This design was run with modified .lib files in place of the original ASAP7 PDK's. Gate delays, capacitances and power were changed (see the excerpt below), so these are not the results of the original ASAP7. The PDK's .lef, .gds and wire RC files are unchanged.

$ cat src/rtl/fetch_queue_if.sv
`default_nettype none
// ============================================================================
// Module      : fetch_queue_if
// Description : Redirect, instruction-fetch and decode signals of fetch_queue.
// Revision    : 1.0 - initial release
// ============================================================================
interface fetch_queue_if #(
    parameter int DEPTH = 4
);
    localparam int CW = $clog2(DEPTH) + 1;

    logic          redirect_valid;
    logic [31:0]   redirect_pc;
    logic          fetch_enable;
    logic [31:0]   fetch_addr;
    logic [31:0]   instruction;
    logic          instr_valid;
    logic          dec_valid;
    logic [31:0]   dec_instr;
    logic [31:0]   dec_pc;
    logic          dec_ready;
    logic [CW-1:0] queue_count;

    // master is the fetch queue itself; slave is the fetch unit / decode side
    modport master (
        input  redirect_valid, redirect_pc, instruction, instr_valid, dec_ready,
        output fetch_enable, fetch_addr, dec_valid, dec_instr, dec_pc, queue_count
    );

    modport slave (
        output redirect_valid, redirect_pc, instruction, instr_valid, dec_ready,
        input  fetch_enable, fetch_addr, dec_valid, dec_instr, dec_pc, queue_count
    );
endinterface
`default_nettype wire

$ cat src/rtl/fetch_queue.sv
`default_nettype none
// ============================================================================
// Module      : fetch_queue
// Description : Single-outstanding instruction fetcher feeding a FIFO toward
//               decode. Define FETCH_QUEUE_BYPASS_EN for empty-queue bypass.
// Revision    : 1.0 - initial release
// ============================================================================
module fetch_queue #(
    parameter int          DEPTH    = 4,
    parameter logic [31:0] RESET_PC = 32'h0000_0000
) (
    input  wire logic     clk,
    input  wire logic     resetn,
    fetch_queue_if.master bus
);
    localparam int             PW      = $clog2(DEPTH);
    localparam int             CW      = $clog2(DEPTH) + 1;
    localparam logic [CW-1:0]  DEPTH_C = CW'(DEPTH);

    typedef enum logic [1:0] {
        S_IDLE    = 2'd0,
        S_REQ     = 2'd1,
        S_DISCARD = 2'd2
    } state_t;

    state_t          state_q;
    logic            fen_q;
    logic [31:0]     addr_q,   addr_d;
    logic [CW-1:0]   count_q,  count_d;
    logic [PW-1:0]   wr_ptr_q, wr_ptr_d;
    logic [PW-1:0]   rd_ptr_q, rd_ptr_d;
    logic [31:0]     mem_instr_q [DEPTH];
    logic [31:0]     mem_pc_q    [DEPTH];

    logic            flush;
    logic            accept;
    logic            push;
    logic            pop;
    logic            queue_nonempty;

    assign flush          = bus.redirect_valid;
    assign accept         = (state_q == S_REQ) && bus.instr_valid && !bus.redirect_valid;
    assign queue_nonempty = (count_q != '0);
    assign pop            = queue_nonempty && bus.dec_ready;

`ifdef FETCH_QUEUE_BYPASS_EN
    logic byp_hit;
    // An empty queue forwards the returning word straight to decode; it is
    // only stored if decode does not take it in the same cycle.
    assign byp_hit       = accept && !queue_nonempty;
    assign push          = accept && !(byp_hit && bus.dec_ready);
    assign bus.dec_valid = queue_nonempty || byp_hit;
    assign bus.dec_instr = byp_hit ? bus.instruction : mem_instr_q[rd_ptr_q];
    assign bus.dec_pc    = byp_hit ? addr_q          : mem_pc_q[rd_ptr_q];
`else
    assign push          = accept;
    assign bus.dec_valid = queue_nonempty;
    assign bus.dec_instr = mem_instr_q[rd_ptr_q];
    assign bus.dec_pc    = mem_pc_q[rd_ptr_q];
`endif

    assign bus.fetch_enable = fen_q;
    assign bus.fetch_addr   = addr_q;
    assign bus.queue_count  = count_q;

    // Fetch control; only one request is ever outstanding. Entry to REQ
    // uses the current count, so a pop in the same cycle is not yet credited.
    always_ff @(posedge clk or negedge resetn) begin
        if (!resetn) begin
            state_q <= S_IDLE;
            fen_q   <= 1'b0;
        end else begin
            case (state_q)
                S_IDLE: begin
                    if (!bus.redirect_valid && (count_q < DEPTH_C)) begin
                        state_q <= S_REQ;
                        fen_q   <= 1'b1;
                    end
                end
                S_REQ: begin
                    if (bus.instr_valid) begin
                        state_q <= S_IDLE;
                        fen_q   <= 1'b0;
                    end else if (bus.redirect_valid) begin
                        state_q <= S_DISCARD;
                        fen_q   <= 1'b0;
                    end
                end
                S_DISCARD: begin
                    if (bus.instr_valid) begin
                        state_q <= S_IDLE;
                    end
                end
                default: begin
                    state_q <= S_IDLE;
                    fen_q   <= 1'b0;
                end
            endcase
        end
    end

    always_comb begin
        count_d  = count_q;
        wr_ptr_d = wr_ptr_q;
        rd_ptr_d = rd_ptr_q;
        addr_d   = addr_q;
        if (flush) begin
            count_d  = '0;
            wr_ptr_d = '0;
            rd_ptr_d = '0;
            addr_d   = bus.redirect_pc & ~32'd3;
        end else begin
            if (push) begin
                wr_ptr_d = wr_ptr_q + 1'b1;
            end
            if (pop) begin
                rd_ptr_d = rd_ptr_q + 1'b1;
            end
            case ({push, pop})
                2'b10:   count_d = count_q + 1'b1;
                2'b01:   count_d = count_q - 1'b1;
                default: count_d = count_q;
            endcase
            if (accept) begin
                addr_d = addr_q + 32'd4;
            end
        end
    end

    always_ff @(posedge clk or negedge resetn) begin
        if (!resetn) begin
            addr_q   <= RESET_PC;
            count_q  <= '0;
            wr_ptr_q <= '0;
            rd_ptr_q <= '0;
            for (int i = 0; i < DEPTH; i++) begin
                mem_instr_q[i] <= '0;
                mem_pc_q[i]    <= '0;
            end
        end else begin
            addr_q   <= addr_d;
            count_q  <= count_d;
            wr_ptr_q <= wr_ptr_d;
            rd_ptr_q <= rd_ptr_d;
            if (push) begin
                mem_instr_q[wr_ptr_q] <= bus.instruction;
                mem_pc_q[wr_ptr_q]    <= addr_q;
            end
        end
    end
endmodule
`default_nettype wire

$ cat src/flat_wrapper.sv
// flat-port wrapper written by rule: the top's interface ports become plain ports
module fetch_queue_flat 
#(
    parameter int          DEPTH    = 4,
    parameter logic [31:0] RESET_PC = 32'h0000_0000
)
  (clk, resetn, bus_redirect_valid, bus_redirect_pc, bus_instruction, bus_instr_valid, bus_dec_ready, bus_fetch_enable, bus_fetch_addr, bus_dec_valid, bus_dec_instr, bus_dec_pc, bus_queue_count);
  fetch_queue_if #(.DEPTH(DEPTH)) bus_i ();
  input  wire logic clk;
  input  wire logic resetn;
  input wire logic [$bits(bus_i.redirect_valid)-1:0] bus_redirect_valid;
  input wire logic [$bits(bus_i.redirect_pc)-1:0] bus_redirect_pc;
  input wire logic [$bits(bus_i.instruction)-1:0] bus_instruction;
  input wire logic [$bits(bus_i.instr_valid)-1:0] bus_instr_valid;
  input wire logic [$bits(bus_i.dec_ready)-1:0] bus_dec_ready;
  output wire logic [$bits(bus_i.fetch_enable)-1:0] bus_fetch_enable;
  output wire logic [$bits(bus_i.fetch_addr)-1:0] bus_fetch_addr;
  output wire logic [$bits(bus_i.dec_valid)-1:0] bus_dec_valid;
  output wire logic [$bits(bus_i.dec_instr)-1:0] bus_dec_instr;
  output wire logic [$bits(bus_i.dec_pc)-1:0] bus_dec_pc;
  output wire logic [$bits(bus_i.queue_count)-1:0] bus_queue_count;
  assign bus_i.redirect_valid = bus_redirect_valid;
  assign bus_i.redirect_pc = bus_redirect_pc;
  assign bus_i.instruction = bus_instruction;
  assign bus_i.instr_valid = bus_instr_valid;
  assign bus_i.dec_ready = bus_dec_ready;
  assign bus_fetch_enable = bus_i.fetch_enable;
  assign bus_fetch_addr = bus_i.fetch_addr;
  assign bus_dec_valid = bus_i.dec_valid;
  assign bus_dec_instr = bus_i.dec_instr;
  assign bus_dec_pc = bus_i.dec_pc;
  assign bus_queue_count = bus_i.queue_count;
  fetch_queue #(.DEPTH(DEPTH), .RESET_PC(RESET_PC)) u_core (.clk(clk), .resetn(resetn), .bus(bus_i));
endmodule
$ cat config.mk
export PLATFORM = asap7
export DESIGN_NAME = fetch_queue_flat
export DESIGN_NICKNAME = d
export VERILOG_FILES = /design/src/rtl/fetch_queue_if.sv /design/src/rtl/fetch_queue.sv /design/src/flat_wrapper.sv
export SDC_FILE = /design/constraint.sdc
export NUM_CORES = 1
export LEC_CHECK = 0
export ABC_CLOCK_PERIOD_IN_PS = 490
export BUFFER_PORTS_ARGS = -buffer_cell BUFx2_ASAP7_75t_R
export CAP_MARGIN = 20
export CELL_PAD_IN_SITES_DETAIL_PLACEMENT = 1
export CELL_PAD_IN_SITES_GLOBAL_PLACEMENT = 1
export CORE_ASPECT_RATIO = 0.5
export CORE_MARGIN = 1
export CORE_UTILIZATION = 48
export CORNER = TC
export CTS_CLUSTER_SIZE = 25
export DETAILED_ROUTE_END_ITERATION = 7
export GPL_TIMING_DRIVEN = 0
export PLACE_DENSITY = 0.89
export SLEW_MARGIN = 0
export SYNTH_ARGS = -nofsm -noshare
export SYNTH_HDL_FRONTEND = slang
export SYNTH_SLANG_ARGS = --single-unit
export TC_NLDM_LIB_FILES = /design/modified/asap7sc7p5t_AO_RVT_TT_nldm_211120.lib /design/modified/asap7sc7p5t_INVBUF_RVT_TT_nldm_220122.lib /design/modified/asap7sc7p5t_OA_RVT_TT_nldm_211120.lib /design/modified/asap7sc7p5t_SIMPLE_RVT_TT_nldm_211120.lib /design/modified/asap7sc7p5t_SEQ_RVT_TT_nldm_220123.lib
export TNS_END_PERCENT = 100
$ cat constraint.sdc
# times in ps, capacitances in fF
create_clock -name clk -period 490 [get_ports clk]
set_input_delay 98 -clock clk [delete_from_list [all_inputs] [get_ports clk]]
set_output_delay 98 -clock clk [all_outputs]
set_load 10 [all_outputs]
$ cat asap7_excerpts/config.mk
# Excerpt of asap7/config.mk
# A value set with ?= is a default, which the design's own settings replace.
export DONT_USE_CELLS          = *x1p*_ASAP7* *xp*_ASAP7*
export DONT_USE_CELLS          += SDF* ICG*
export MIN_ROUTING_LAYER       ?= M2
export MIN_CLK_ROUTING_LAYER   ?= M4
export MAX_ROUTING_LAYER       ?= M7
$ cat asap7_excerpts/tech.lef
# Excerpt of asap7/lef/asap7_tech_1x_201209.lef
LAYER M1
  TYPE ROUTING ;
  DIRECTION VERTICAL ;
  PITCH 0.036 ;
  WIDTH 0.018 ;
END M1
LAYER M2
  TYPE ROUTING ;
  DIRECTION HORIZONTAL ;
  WIDTH 0.018 ;
  PITCH 0.045 0.036 ;
END M2
LAYER M3
  TYPE ROUTING ;
  DIRECTION VERTICAL ;
  PITCH 0.036 ;
  WIDTH 0.018 ;
END M3
LAYER M4
  TYPE ROUTING ;
  DIRECTION HORIZONTAL ;
  PITCH 0.048 ;
  WIDTH 0.024 ;
END M4
LAYER M5
  TYPE ROUTING ;
  DIRECTION VERTICAL ;
  PITCH 0.048 ;
  WIDTH 0.024 ;
END M5
LAYER M6
  TYPE ROUTING ;
  DIRECTION HORIZONTAL ;
  PITCH 0.064 ;
  WIDTH 0.032 ;
END M6
LAYER M7
  TYPE ROUTING ;
  DIRECTION VERTICAL ;
  PITCH 0.064 ;
  WIDTH 0.032 ;
  TYPE ROUTING ;
  DIRECTION VERTICAL ;
END M7
# Excerpt of asap7/lef/asap7sc7p5t_28_R_1x_220121a.lef
SITE asap7sc7p5t
  CLASS CORE ;
  SIZE 0.054 BY 0.270 ;
END asap7sc7p5t
$ cat asap7_excerpts/setRC.tcl
# Excerpt of asap7/setRC.tcl
# Resistance in kohm and capacitance in fF, per um of wire. Final timing uses extracted values instead.
set_layer_rc -layer M2 -resistance 4.62311E-02 -capacitance 1.84542E-01
set_layer_rc -layer M3 -resistance 3.63251E-02 -capacitance 1.53955E-01
set_layer_rc -layer M4 -resistance 2.03083E-02 -capacitance 1.89434E-01
set_layer_rc -layer M5 -resistance 1.93005E-02 -capacitance 1.71593E-01
set_layer_rc -layer M6 -resistance 1.18619E-02 -capacitance 1.76146E-01
set_layer_rc -layer M7 -resistance 1.25311E-02 -capacitance 1.47030E-01
set_wire_rc -signal -resistance 3.23151E-02 -capacitance 1.73323E-01
set_wire_rc -clock -resistance 5.13971E-02 -capacitance 1.44549E-01
$ cat asap7_excerpts/modified/cells.lib
/* Modified .lib (not the original ASAP7 values) */
/* An excerpt, not the whole library; the values are the modified ones that the flow read. Cells:
   for some kinds of gate, the type with the most instances after synthesis (run 1). Some cells of
   the worst setup path after layout (run 1) are included. Delay tables are given for some arcs of
   that path, cut to the rows and columns near its slews and loads. Of an arc's conditions, only
   those that set its delay on the path are kept. The other tables are samples, cut to their first
   index points. Units and nominal conditions, the same in each file, are given once. Other cells,
   attributes and tables are omitted. */
/* /design/modified/asap7sc7p5t_AO_RVT_TT_nldm_211120.lib (modified) */
library (asap7sc7p5t_AO_RVT_TT_nldm_211120) {
  delay_model : table_lookup;
  capacitive_load_unit (1,ff);
  leakage_power_unit : "1pW";
  time_unit : "1ps";
  voltage_unit : "1V";
  nom_voltage : 0.7;
  lu_table_template (delay_template_7x7_x1) {
    variable_1 : input_net_transition;
    variable_2 : total_output_net_capacitance;
  }
  power_lut_template (power_template_7x7_x1) {
    variable_1 : input_transition_time;
    variable_2 : total_output_net_capacitance;
  }
  cell (AO21x1_ASAP7_75t_R) {
    area : 0.08748;
    leakage_power () {
      value : 65.5198;
    }
    pin (Y) {
      direction : output;
      function : "(A1 * A2) + (B)";
      max_capacitance : 46.08;
      timing () {
        related_pin : "B";
        timing_sense : positive_unate;
        timing_type : combinational;
        when : "(!A1 * A2)";
        cell_fall (delay_template_7x7_x1) {
          index_1 ("20, 40, 80");
          index_2 ("0.72, 1.44");
          values ( \
            "36.6799, 41.1964", \
            "43.1231, 47.7919", \
            "52.372, 57.2573" \
          );
        }
      }
      internal_power () {
        related_pin : "B";
        when : "(!A1 * !A2)";
        rise_power (power_template_7x7_x1) {
          index_1 ("5, 10, 20");
          index_2 ("0.72, 1.44");
          values ( \
            "0.0656968, 0.0683319", \
            "0.0629928, 0.065479", \
            "0.0603434, 0.0624388" \
          );
        }
      }
    }
    pin (A1) {
      direction : input;
      capacitance : 0.622748;
    }
    pin (A2) {
      direction : input;
      capacitance : 0.638422;
    }
    pin (B) {
      direction : input;
      capacitance : 0.639225;
    }
  }
}
/* /design/modified/asap7sc7p5t_INVBUF_RVT_TT_nldm_220122.lib (modified) */
library (asap7sc7p5t_INVBUF_RVT_TT_nldm_211120) {
  lu_table_template (delay_template_7x7_x1) {
    variable_1 : input_net_transition;
    variable_2 : total_output_net_capacitance;
  }
  cell (BUFx12f_ASAP7_75t_R) {
    area : 0.26244;
    pin (Y) {
      direction : output;
      function : "A";
      max_capacitance : 368.64;
      timing () {
        related_pin : "A";
        timing_sense : positive_unate;
        timing_type : combinational;
        cell_rise (delay_template_7x7_x1) {
          index_1 ("10, 20, 40, 80");
          index_2 ("11.52, 23.04");
          values ( \
            "23.2609, 28.6177", \
            "27.0934, 32.454", \
            "32.9659, 38.4349", \
            "41.059, 46.5693" \
          );
        }
      }
    }
    pin (A) {
      direction : input;
      capacitance : 2.20231;
    }
  }
  cell (BUFx2_ASAP7_75t_R) {
    area : 0.0729;
    leakage_power () {
      value : 98.2267;
    }
    pin (Y) {
      direction : output;
      function : "A";
      max_capacitance : 92.16;
    }
    pin (A) {
      direction : input;
      capacitance : 0.502222;
    }
  }
  cell (BUFx6f_ASAP7_75t_R) {
    area : 0.1458;
    pin (Y) {
      direction : output;
      function : "A";
      max_capacitance : 184.32;
      timing () {
        related_pin : "A";
        timing_sense : positive_unate;
        timing_type : combinational;
        cell_rise (delay_template_7x7_x1) {
          index_1 ("10, 20, 40, 80");
          index_2 ("5.76, 11.52, 23.04, 46.08");
          values ( \
            "22.4153, 27.483, 36.9395, 55.4176", \
            "26.3373, 31.384, 40.832, 59.2093", \
            "32.3569, 37.4591, 46.9543, 65.371", \
            "40.5839, 45.7748, 55.2823, 73.7435" \
          );
        }
        cell_fall (delay_template_7x7_x1) {
          index_1 ("10, 20, 40");
          index_2 ("5.76, 11.52");
          values ( \
            "23.7241, 28.2073", \
            "27.9399, 32.4236", \
            "35.2267, 39.8662" \
          );
        }
      }
    }
    pin (A) {
      direction : input;
      capacitance : 1.1307;
    }
  }
  cell (INVx1_ASAP7_75t_R) {
    area : 0.04374;
    leakage_power () {
      value : 34.788;
    }
    pin (Y) {
      direction : output;
      function : "!A";
      max_capacitance : 46.08;
      timing () {
        related_pin : "A";
        timing_sense : negative_unate;
        timing_type : combinational;
        cell_rise (delay_template_7x7_x1) {
          index_1 ("5, 10, 20");
          index_2 ("0.72, 1.44");
          values ( \
            "10.1535, 14.4666", \
            "12.7881, 17.0754", \
            "17.042, 22.4448" \
          );
        }
      }
    }
    pin (A) {
      direction : input;
      capacitance : 0.700519;
    }
  }
}
/* /design/modified/asap7sc7p5t_OA_RVT_TT_nldm_211120.lib (modified) */
library (asap7sc7p5t_OA_RVT_TT_nldm_211120) {
  lu_table_template (delay_template_7x7_x1) {
    variable_1 : input_net_transition;
    variable_2 : total_output_net_capacitance;
  }
  cell (OA21x2_ASAP7_75t_R) {
    area : 0.10206;
    leakage_power () {
      value : 101.359;
    }
    pin (Y) {
      direction : output;
      function : "(A1 * B) + (A2 * B)";
      max_capacitance : 92.16;
      timing () {
        related_pin : "A1";
        timing_sense : positive_unate;
        timing_type : combinational;
        cell_rise (delay_template_7x7_x1) {
          index_1 ("5, 10");
          index_2 ("1.44, 2.88");
          values ( \
            "28.1868, 33.115", \
            "30.2191, 35.144" \
          );
        }
      }
    }
    pin (A1) {
      direction : input;
      capacitance : 0.488122;
    }
    pin (A2) {
      direction : input;
      capacitance : 0.514704;
    }
    pin (B) {
      direction : input;
      capacitance : 0.503936;
    }
  }
}
/* /design/modified/asap7sc7p5t_SIMPLE_RVT_TT_nldm_211120.lib (modified) */
library (asap7sc7p5t_SIMPLE_RVT_TT_nldm_211120) {
  lu_table_template (delay_template_7x7_x1) {
    variable_1 : input_net_transition;
    variable_2 : total_output_net_capacitance;
  }
  power_lut_template (power_template_7x7_x1) {
    variable_1 : input_transition_time;
    variable_2 : total_output_net_capacitance;
  }
  cell (AND2x2_ASAP7_75t_R) {
    area : 0.08748;
    leakage_power () {
      value : 128.816;
    }
    pin (Y) {
      direction : output;
      function : "(A * B)";
      max_capacitance : 92.16;
      timing () {
        related_pin : "A";
        timing_sense : positive_unate;
        timing_type : combinational;
        cell_rise (delay_template_7x7_x1) {
          index_1 ("5, 10");
          index_2 ("1.44, 2.88");
          values ( \
            "26.2929, 31.1413", \
            "27.9319, 32.7657" \
          );
        }
      }
    }
    pin (A) {
      direction : input;
      capacitance : 0.43016;
    }
    pin (B) {
      direction : input;
      capacitance : 0.468427;
    }
  }
  cell (NAND2x1_ASAP7_75t_R) {
    area : 0.08748;
    leakage_power () {
      value : 40.1436;
    }
    pin (Y) {
      direction : output;
      function : "(!A) + (!B)";
      max_capacitance : 46.08;
      timing () {
        related_pin : "A";
        timing_sense : negative_unate;
        timing_type : combinational;
        cell_rise (delay_template_7x7_x1) {
          index_1 ("5, 10");
          index_2 ("0.72, 1.44, 2.88");
          values ( \
            "9.96202, 12.8076, 18.3579", \
            "11.6088, 14.5478, 20.0796" \
          );
        }
      }
      internal_power () {
        related_pin : "B";
        rise_power (power_template_7x7_x1) {
          index_1 ("5, 10, 20");
          index_2 ("0.72, 1.44");
          values ( \
            "0.186139, 0.193544", \
            "0.178816, 0.184618", \
            "0.171572, 0.175986" \
          );
        }
      }
    }
    pin (A) {
      direction : input;
      capacitance : 0.841656;
    }
    pin (B) {
      direction : input;
      capacitance : 0.841781;
    }
  }
  cell (NOR2x1_ASAP7_75t_R) {
    area : 0.08748;
    leakage_power () {
      value : 64.8296;
    }
    pin (Y) {
      direction : output;
      function : "(!A * !B)";
      max_capacitance : 46.08;
    }
    pin (A) {
      direction : input;
      capacitance : 0.771047;
    }
    pin (B) {
      direction : input;
      capacitance : 0.783229;
    }
  }
  cell (NOR2x2_ASAP7_75t_R) {
    area : 0.1458;
    pin (Y) {
      direction : output;
      function : "(!A * !B)";
      max_capacitance : 92.16;
      timing () {
        related_pin : "B";
        timing_sense : negative_unate;
        timing_type : combinational;
        cell_fall (delay_template_7x7_x1) {
          index_1 ("20, 40");
          index_2 ("1.44, 2.88, 5.76");
          values ( \
            "16.1712, 20.4747, 27.4227", \
            "21.1228, 27.0459, 36.0896" \
          );
        }
      }
    }
    pin (A) {
      direction : input;
      capacitance : 1.48671;
    }
    pin (B) {
      direction : input;
      capacitance : 1.57914;
    }
  }
  cell (OR3x1_ASAP7_75t_R) {
    area : 0.08748;
    leakage_power () {
      value : 59.2719;
    }
    pin (Y) {
      direction : output;
      function : "(A) + (B) + (C)";
      max_capacitance : 46.08;
      timing () {
        related_pin : "A";
        timing_sense : positive_unate;
        timing_type : combinational;
        cell_rise (delay_template_7x7_x1) {
          index_1 ("5, 10");
          index_2 ("0.72, 1.44");
          values ( \
            "16.2317, 19.9653", \
            "18.2761, 22.0026" \
          );
        }
      }
    }
    pin (A) {
      direction : input;
      capacitance : 0.496868;
    }
    pin (B) {
      direction : input;
      capacitance : 0.464572;
    }
    pin (C) {
      direction : input;
      capacitance : 0.464812;
    }
  }
  cell (TIEHIx1_ASAP7_75t_R) {
    area : 0.04374;
    leakage_power () {
      value : 0.561173;
    }
    pin (H) {
      direction : output;
      function : "1";
    }
  }
  cell (XNOR2x2_ASAP7_75t_R) {
    area : 0.16038;
    leakage_power () {
      value : 139.557;
    }
    pin (Y) {
      direction : output;
      function : "(A * B) + (!A * !B)";
      max_capacitance : 92.16;
      timing () {
        related_pin : "A";
        timing_sense : positive_unate;
        timing_type : combinational;
        when : "B";
        cell_rise (delay_template_7x7_x1) {
          index_1 ("5, 10");
          index_2 ("1.44, 2.88, 5.76");
          values ( \
            "26.366, 30.8157, 38.4571", \
            "27.7562, 32.2053, 39.8482" \
          );
        }
      }
    }
    pin (A) {
      direction : input;
      capacitance : 0.894843;
    }
    pin (B) {
      direction : input;
      capacitance : 0.86512;
    }
  }
}
/* /design/modified/asap7sc7p5t_SEQ_RVT_TT_nldm_220123.lib (modified) */
library (asap7sc7p5t_SEQ_RVT_TT_nldm_220123) {
  lu_table_template (delay_template_7x7) {
    variable_1 : input_net_transition;
    variable_2 : total_output_net_capacitance;
  }
  power_lut_template (passive_power_template_7x1) {
    variable_1 : input_transition_time;
  }
  cell (DFFASRHQNx1_ASAP7_75t_R) {
    area : 0.37908;
    leakage_power () {
      value : 118.308;
    }
    pin (QN) {
      direction : output;
      function : "IQN";
      max_capacitance : 46.08;
      timing () {
        related_pin : "CLK";
        timing_sense : non_unate;
        timing_type : rising_edge;
        cell_rise (delay_template_7x7) {
          index_1 ("10, 20");
          index_2 ("0.72, 1.44, 2.88");
          values ( \
            "62.0225, 68.0889, 78.0746", \
            "65.9483, 72.0349, 82.0099" \
          );
        }
      }
    }
    pin (CLK) {
      direction : input;
      capacitance : 0.398093;
      internal_power () {
        when : "(!D * !RESETN * !SETN * !QN)";
        rise_power (passive_power_template_7x1) {
          index_1 ("5, 10");
          values ( \
            "0.176229, 0.174311" \
          );
        }
      }
    }
    pin (D) {
      direction : input;
      capacitance : 0.483044;
    }
    pin (RESETN) {
      direction : input;
      capacitance : 0.636219;
    }
    pin (SETN) {
      direction : input;
      capacitance : 0.928327;
    }
    ff (IQN,IQNN) {
      clear : "!SETN";
      clocked_on : "CLK";
      next_state : "!D";
      preset : "!RESETN";
    }
  }
}
The following results are with the modified .lib, not the original.
Cells and area after synthesis (run 1), for the excerpt's cell types
{"cell": "DFFASRHQNx1", "n": 288, "area_um2": 109.175}
{"cell": "AO21x1", "n": 252, "area_um2": 22.045}
{"cell": "NAND2x1", "n": 187, "area_um2": 16.359}
{"cell": "INVx1", "n": 166, "area_um2": 7.261}
{"cell": "NOR2x1", "n": 132, "area_um2": 11.547}
{"cell": "OA21x2", "n": 125, "area_um2": 12.758}
{"cell": "BUFx2", "n": 102, "area_um2": 7.436}
{"cell": "AND2x2", "n": 82, "area_um2": 7.173}
{"cell": "OR3x1", "n": 30, "area_um2": 2.624}
{"cell": "XNOR2x2", "n": 12, "area_um2": 1.925}
{"cell": "BUFx6f", "n": 3, "area_um2": 0.437}
{"cell": "TIEHIx1", "n": 1, "area_um2": 0.044}
{"cell": "other types (24)", "n": 197, "area_um2": 22.103}
{"cell": "all cells", "n": 1577, "area_um2": 220.887}

Cell delays on the worst setup path of the routed design (run 1)
With extracted wires. A load is pins plus wire; the timer also models wire resistance, so a delay can differ from the table's value at that load.
{"block": "layout_path_start", "path_type": "register to output", "launch_clk_at_ps": 102.4}
{"cell": "DFFASRHQNx1", "arc": "CLK to QN", "edges": "rise to rise", "wire_delay_in_ps": 0.0, "input_slew_ps": 18.6, "fanout": 1, "load_fF": 1.39, "arc_delay_ps": 71.0}
{"cell": "BUFx6f", "arc": "A to Y", "edges": "rise to rise", "wire_delay_in_ps": 0.1, "input_slew_ps": 30.1, "fanout": 8, "load_fF": 11.64, "arc_delay_ps": 33.9}
{"cell": "BUFx12f", "arc": "A to Y", "edges": "rise to rise", "wire_delay_in_ps": 2.1, "input_slew_ps": 27.4, "fanout": 5, "load_fF": 12.43, "arc_delay_ps": 28.2}
{"cell": "BUFx12f", "arc": "A to Y", "edges": "rise to rise", "wire_delay_in_ps": 5.3, "input_slew_ps": 24.5, "fanout": 10, "load_fF": 13.35, "arc_delay_ps": 27.3}
{"cell": "NOR2x2", "arc": "B to Y", "edges": "rise to fall", "wire_delay_in_ps": 3.5, "input_slew_ps": 22.8, "fanout": 1, "load_fF": 1.11, "arc_delay_ps": 15.8}
{"cell": "AO21x1", "arc": "B to Y", "edges": "fall to fall", "wire_delay_in_ps": 0.2, "input_slew_ps": 22.7, "fanout": 1, "load_fF": 0.99, "arc_delay_ps": 39.2}
{"cell": "AO21x1", "arc": "A2 to Y", "edges": "fall to fall", "wire_delay_in_ps": 0.1, "input_slew_ps": 17.4, "fanout": 1, "load_fF": 1.89, "arc_delay_ps": 40.4}
{"cell": "BUFx6f", "arc": "A to Y", "edges": "fall to fall", "wire_delay_in_ps": 0.3, "input_slew_ps": 28.1, "fanout": 1, "load_fF": 10.13, "arc_delay_ps": 33.8}
{"block": "layout_path_end", "arrival_time_ps": 404.8, "required_time_ps": 392.0, "slack_ps": -12.8}

The following results are with the modified .lib, not the original.
==> impl_metrics.toml, run 1 <==
[drt]
drt-wirelength-per-cell_um = 2.69
first_iter_violations = 463
first_pass_iters = 4
drc_errors = 0
ant_nets = 0
vias = 16693
wirelength_um = 5920
vias_per_cell = 7.57

[sta]
slew_viol_final = 0
worst_pin_slew_ps = 247
finalCritPeriodShare_pct = 103
setup_viol = 61
fmax_mhz = 1990
fin_crit_ps = 503
timing.slew.headroom_pct = 22.8
hold_violations = 0
clock_skew_ps = 8.77
fin_ws_ps = -12.8
rsz0062_at_grt = "yes"

[worst_hold_path]
hold_class = "in -> async"

[power]
internal_power_mw = 1.07
switching_share_pct = 48.8
vdd_drop_max_uv = 3480
leakagePower_nw = 128
clkPwrFrac_pct = 19.3
comb_power_share_pct = 52.0
seq_power_share_pct = 28.7
powerDensity_nw_per_um2 = 7840
p_switching_mw = 1.02
p_total_mw = 2.09

[die]
initial_core_util_pct = 49.1
ios = 170
num_rows = 55
dieHeight_um = 17.2
core_area_um2 = 450
die-area_um2 = 555
die_w_um = 32.3

[setup_path]
cp.arrival_ps = 405
cp_top_family = "buffers and inverters"
cp_slowest_cell = "DFFASRHQNx1"
start_kind = "flip-flop"
reg2reg_depth = 7
r2r_start = "u_core.state_q[1]"
crit_chain = "BUFx6f -> BUFx12f -> BUFx12f -> NOR2x2 -> AO21x1 -> AO21x1 -> BUFx6f"
startpoint = "u_core.rd_ptr_q[0]"
crit_path_end_kind = "output port"
critPathBufInv = 4
cp_num_cells = 7
crit_type = "reg -> out"
cpPeakStageDelay_ps = 71
cp_max_fo = 10
crit_required_ps = 392

[clocking]
cts_sinks = 288
h-tree-depth = 1
cts_buffer_depth = 3
cts_made_buffers = 16
cts_root_buffer = "BUFx8"
cts_tree = "done"
clock_latency_ps = 104
clk_pin_slew_worst_paths_ps = 21

[layout]
final_cell_mix = "288 x DFFASRHQNx1, 288 x TIEHIx1, 252 x AO21x1"
n_fill_cell = 3229
antennaDiodeCount = 0
fin_util_pct = 59.3
seqCellArea_um2 = 109
drive_gt1_share_pct = 32.2
syn2layout_area_growth_pct = 20.7
multi_input_area_um2 = 95.6
fin_nets = 2125

[run]
drv_cap = 0

[global_routing]
grt_max_degree = 95
grt_pass1_wl_um = 8870
grt-ovfl-total = 0
grtUsageTotal_pct = 12.6
grt_pass1_vias = 15695

[synthesis]
ys_seq_area_share_pct = 49.4
synth_cell_type_count = 36
yosys_most_used_dff = "DFFASRHQNx1"
synthCells = 1577
ys_async_sr_fraction_pct = 100
synth_seq_cells = 288
synthesis.area_um2 = 221
yosys_warnings = 1
synth.avg_cell_area_um2 = 0.140

[placement]
io_buffer_count = 163
dp_hpwl_um = 4060
gp_congestion = 0.574
pre_cts_slack_ps = -3.30

[run_status]
violations = "negative setup slack"
outcome = "complete, but fails checks"
through the flow:
stage | cell area (um2) | instances | TNS, ps | hold WS (ps)
after floorplan | 234 | 1867 | 0 | 73.2
after global placement | 249 | 2168 | -45123 | 81.7
after detailed placement | 251 | 2171 | -6.25 | 82.3
after CTS | 266 | 2204 | -416 | 6.41
after global routing | 267 | 2204 | -1088 | 2.48
final | 267 | 2204 | -438 | 6.20
metal layers:
metal | up-vias | wire, um | GRT usage [%]
M1 | 5793 | - | -
M5 | 0 | 186 | 2.41
M6 | 0 | 0 | 0
M7 | - | 0 | 0
M4 | 177 | 628 | 2.03
M2 | 9515 | 2020 | 29.2
M3 | 1208 | 3090 | 27.6
registers in the layout, summed over array words and instances, names as in the netlist:
| register | flops |
|---|---|
| u_core.state_q | 2 |
| u_core.mem_instr_q | 128 |
| u_core.bus.fetch_enable | 1 |
| u_core.rd_ptr_q | 2 |
| u_core.wr_ptr_q | 2 |
| u_core.mem_pc_q | 120 |
| u_core.bus.fetch_addr | 30 |
| u_core.bus.queue_count | 3 |
logic make-up after synthesis:
kind of cell	count (synthesis)	share of synthesized area [%]
AO/OA/AOI/OAI	490	21.8
flip-flops	288	49.4
XOR/XNOR	18	1.35
AND/OR/NAND/NOR	487	19.6
other	2	0.0396
buffers and inverters	292	7.78
final cells by class:
type | instances | share of cell area, %
Sequential cell | 288 | 40.9
Multi-Input combinational cell | 995 | 35.8
Timing Repair Buffer | 171 | 6.86
Buffer | 125 | 4.93
Tie cell | 292 | 4.79
Inverter | 167 | 2.78
Clock buffer | 23 | 2.23
Tap cell | 138 | 1.51
Clock inverter | 5 | 0.126
synthesized netlist by cell type, types with 17 or more instances:
library cell,count,area [um2]
AND2x2,82,7.17
AND3x1,17,1.49
AO21x1,252,22.0
AO21x2,24,2.45
BUFx2,102,7.44
DFFASRHQNx1,288,109
INVx1,166,7.26
NAND2x1,187,16.4
NOR2x1,132,11.5
OA211x2,65,7.58
OA21x2,125,12.8
OR3x1,30,2.62
OR4x1,19,1.94
worst paths after layout:
check	to	slack, ps
hold reg to reg	u_core.mem_pc_q[68]	82
setup / recovery	bus_dec_pc[22]	-13
setup reg to reg	u_core.mem_pc_q[70]	55
min in group clk	u_core.bus.fetch_addr[10]	19
hold / removal	u_core.mem_pc_q[83]	6
max in group asynchronous	u_core.mem_instr_q[107]	264
repair_timing:
| item | in CTS | in global routing |
|---|---|---|
| hold buffers | 1 | 0 |
| gates resized for setup | 235 | 12 |
| endpoints found under the setup margin | 62 | 62 |
| cloned | 3 | 0 |
| setup buffers | 1 | 0 |
| endpoints found under the hold margin | 20 | 0 |
power groups by stage:
stage          clock network, mW  registers [mW]  logic (mW)
5_1_grt                    0.424           0.607        1.12
3_3_place_gp                   0           0.604       0.938
6_report                   0.403           0.601        1.09
4_1_cts                    0.404           0.598        1.08
2_1_floorplan                  0           0.591       0.773
3_5_place_dp                   0           0.604       0.950
Note: power is estimated with default switching activity, not from simulation.
==> run 2: changes to the inputs <==
- GPL_TIMING_DRIVEN: 0 -> 1
- REMOVE_ABC_BUFFERS: default -> 1
The following results are with the modified .lib, not the original.
==> run 2 against run 1 <==
Net effect:
- the flow finishes with violations (negative hold slack, negative setup slack)
- utilization down 1.1 points
- setup slack got worse by 4.4 ps
- sequential cell count did not move
- via count down 6.0%
- count of clock-buffer cells in the layout decreased by 1
- cell count down 2.9%
- first-iteration DRC count fell by 27%
- global-route usage fell by 1.6 points
- clock power down 2%
- register-to-register slack barely moved
- critical endpoint is now bus_dec_instr[2]
- non-clock buffer count down 62
==> impl_metrics.toml, run 2 (synthesis results as in run 1) <==
[placement]
gp_congestion = 0.548
placed_area_um2 = 245
io_buffer_count = 163
dp_hpwl_um = 3250

[global_routing]
m3_usage_pct = 24.6
grt_pass1_wl_um = 7990
grtUsagem4_pct = 1.85
grt_max_degree = 117
grt_pass1_vias = 15062
busiest_layer = "M2"
grtUsageTotal_pct = 11.0
m2_usage_pct = 24.7
grt-ovfl-total = 0

[die]
ios = 170
initial_core_util_pct = 49.1
core_area_um2 = 450
num_rows = 55
die-area_um2 = 555
dieHeight_um = 17.2
die_w_um = 32.3

[clocking]
cts_made_buffers = 16
clock_latency_ps = 102
cts_buffer_depth = 3
h-tree-depth = 1
clk_pin_slew_worst_paths_ps = 20
cts_root_buffer = "BUFx8"
cts_tree = "done"
cts_sinks = 288

[setup_path]
cp.arrival_ps = 409
reg2reg_depth = 6
cp_max_fo = 6
crit_required_ps = 392
start_kind = "flip-flop"
crit_path_end_kind = "output port"
crit_type = "reg -> out"

[power]
seq_power_share_pct = 29.0
powerDensity_nw_per_um2 = 7900
internal_power_mw = 1.07
switching_share_pct = 48.1
comb_power_share_pct = 51.9
vdd_drop_max_uv = 2950
leakagePower_nw = 123
clkPwrFrac_pct = 19.1
p_switching_uw = 994

[layout]
antennaDiodeCount = 0
syn2layout_area_growth_pct = 18.4
fin_nets = 2063
largest_reg_flops = 128
final_cell_mix = "288 x DFFASRHQNx1, 288 x TIEHIx1, 252 x AO21x1"
finalInstanceArea_um2 = 262
n_fill_cell = 3171
largest_register = "u_core.mem_instr_q"
drive_gt1_share_pct = 29.5

[sta]
fin_ws_ps = -17.2
setup_viol = 55
fin_hold_ws_ps = -2.48
slew_viol_final = 0
hold_violations = 1
finalCritPeriodShare_pct = 104
rsz0062_at_grt = "yes"
clock_skew_ps = 9.75
tns_ps = -629
worst_pin_slew_ps = 273
timing.slew.headroom_pct = 14.5
fmax_mhz = 1970
fin_crit_ps = 507

[drt]
ant_nets = 0
first_pass_iters = 4
drc_errors = 0
vias = 15690
drt-wirelength-per-cell_um = 2.39
vias_per_cell = 7.33
first_iter_violations = 338
wirelength_um = 5120

[run]
drv_cap = 0

[run_status]
outcome = "complete, but fails checks"
violations = "negative hold slack, negative setup slack"

[worst_hold_path]
hold_class = "in -> async"
## run 2: cell count changes in the layout (fill, tap and decap cells not counted), sizes merged
cell     before  now
CKINVDC       0    1
BUF         319  256
INV         172  170
## run 2: final timing paths
| path | start | endpoint | slack, ps |
|---|---|---|---|
| max in group asynchronous | resetn | u_core.mem_instr_q[115] | 295 |
| hold reg to reg | u_core.mem_pc_q[73] | u_core.mem_pc_q[73] | 82 |
| min in group clk | bus_redirect_pc[13] | u_core.bus.fetch_addr[13] | 26 |
| hold / removal | resetn | u_core.mem_pc_q[94] | -2 |
| setup reg to reg | u_core.state_q[1] | u_core.mem_pc_q[41] | 54 |
| setup / recovery | u_core.rd_ptr_q[0] | bus_dec_instr[2] | -17 |
## run 2: cell type report
cell class	instances	area, um2	share of cell area (%)
inverter	167	7.35	2.81
tie	292	12.8	4.88
clock inverter	4	0.510	0.195
multi-input combinational	995	94.9	36.3
timing repair buffer	234	27.1	10.4
sequential	288	109	41.7
tap	138	4.02	1.54
clock buffer	22	5.82	2.22
## run 2: power by group through the flow
stage	logic [mW]	registers (mW)	clock network (mW)
floorplan	0.768	0.638	0
global placement	0.914	0.604	0
detailed placement	0.924	0.608	0
CTS	1.05	0.598	0.398
global route	1.11	0.606	0.417
finish	1.07	0.599	0.395
## run 2: what timing repair did
action                                  CTS  global route
setup buffers                             6             2
gates cloned                             10             4
hold buffers                              0             0
pin swaps                                 0            10
endpoints found under the setup margin   62            62
gates resized for setup                 171            30
## run 2: layer usage
layer	wire [um]	part of all wire, %
M4	487	9.5
M7	0	0
M5	155	3.0
M3	2730	53
M6	0	0
M2	1760	34
## run 2: critical path: stages (launching register included)
cell and delay (ps):
DFFASRHQNx1 77, BUFx6f 37, BUFx4f 36, BUFx4f 32, OA211x2 43, AO21x1 43, BUFx6f 35
## run 2: through the flow
step / hold WS, ps / util (%) / cells / power, mW / setup slack, ps
finish: -2.48 / 58.2 / 2140 / 2.07 / -17.2
global route: 11.3 / 58.2 / 2140 / 2.14 / -29.3
CTS: 14.8 / 57.8 / 2135 / 2.05 / -21.5
detailed placement: 82.4 / 54.5 / 2093 / 1.53 / 48.9
global placement: 81.9 / 54.5 / 2093 / 1.52 / 57.4
floorplan: 73.2 / - / 1742 / 1.41 / -815
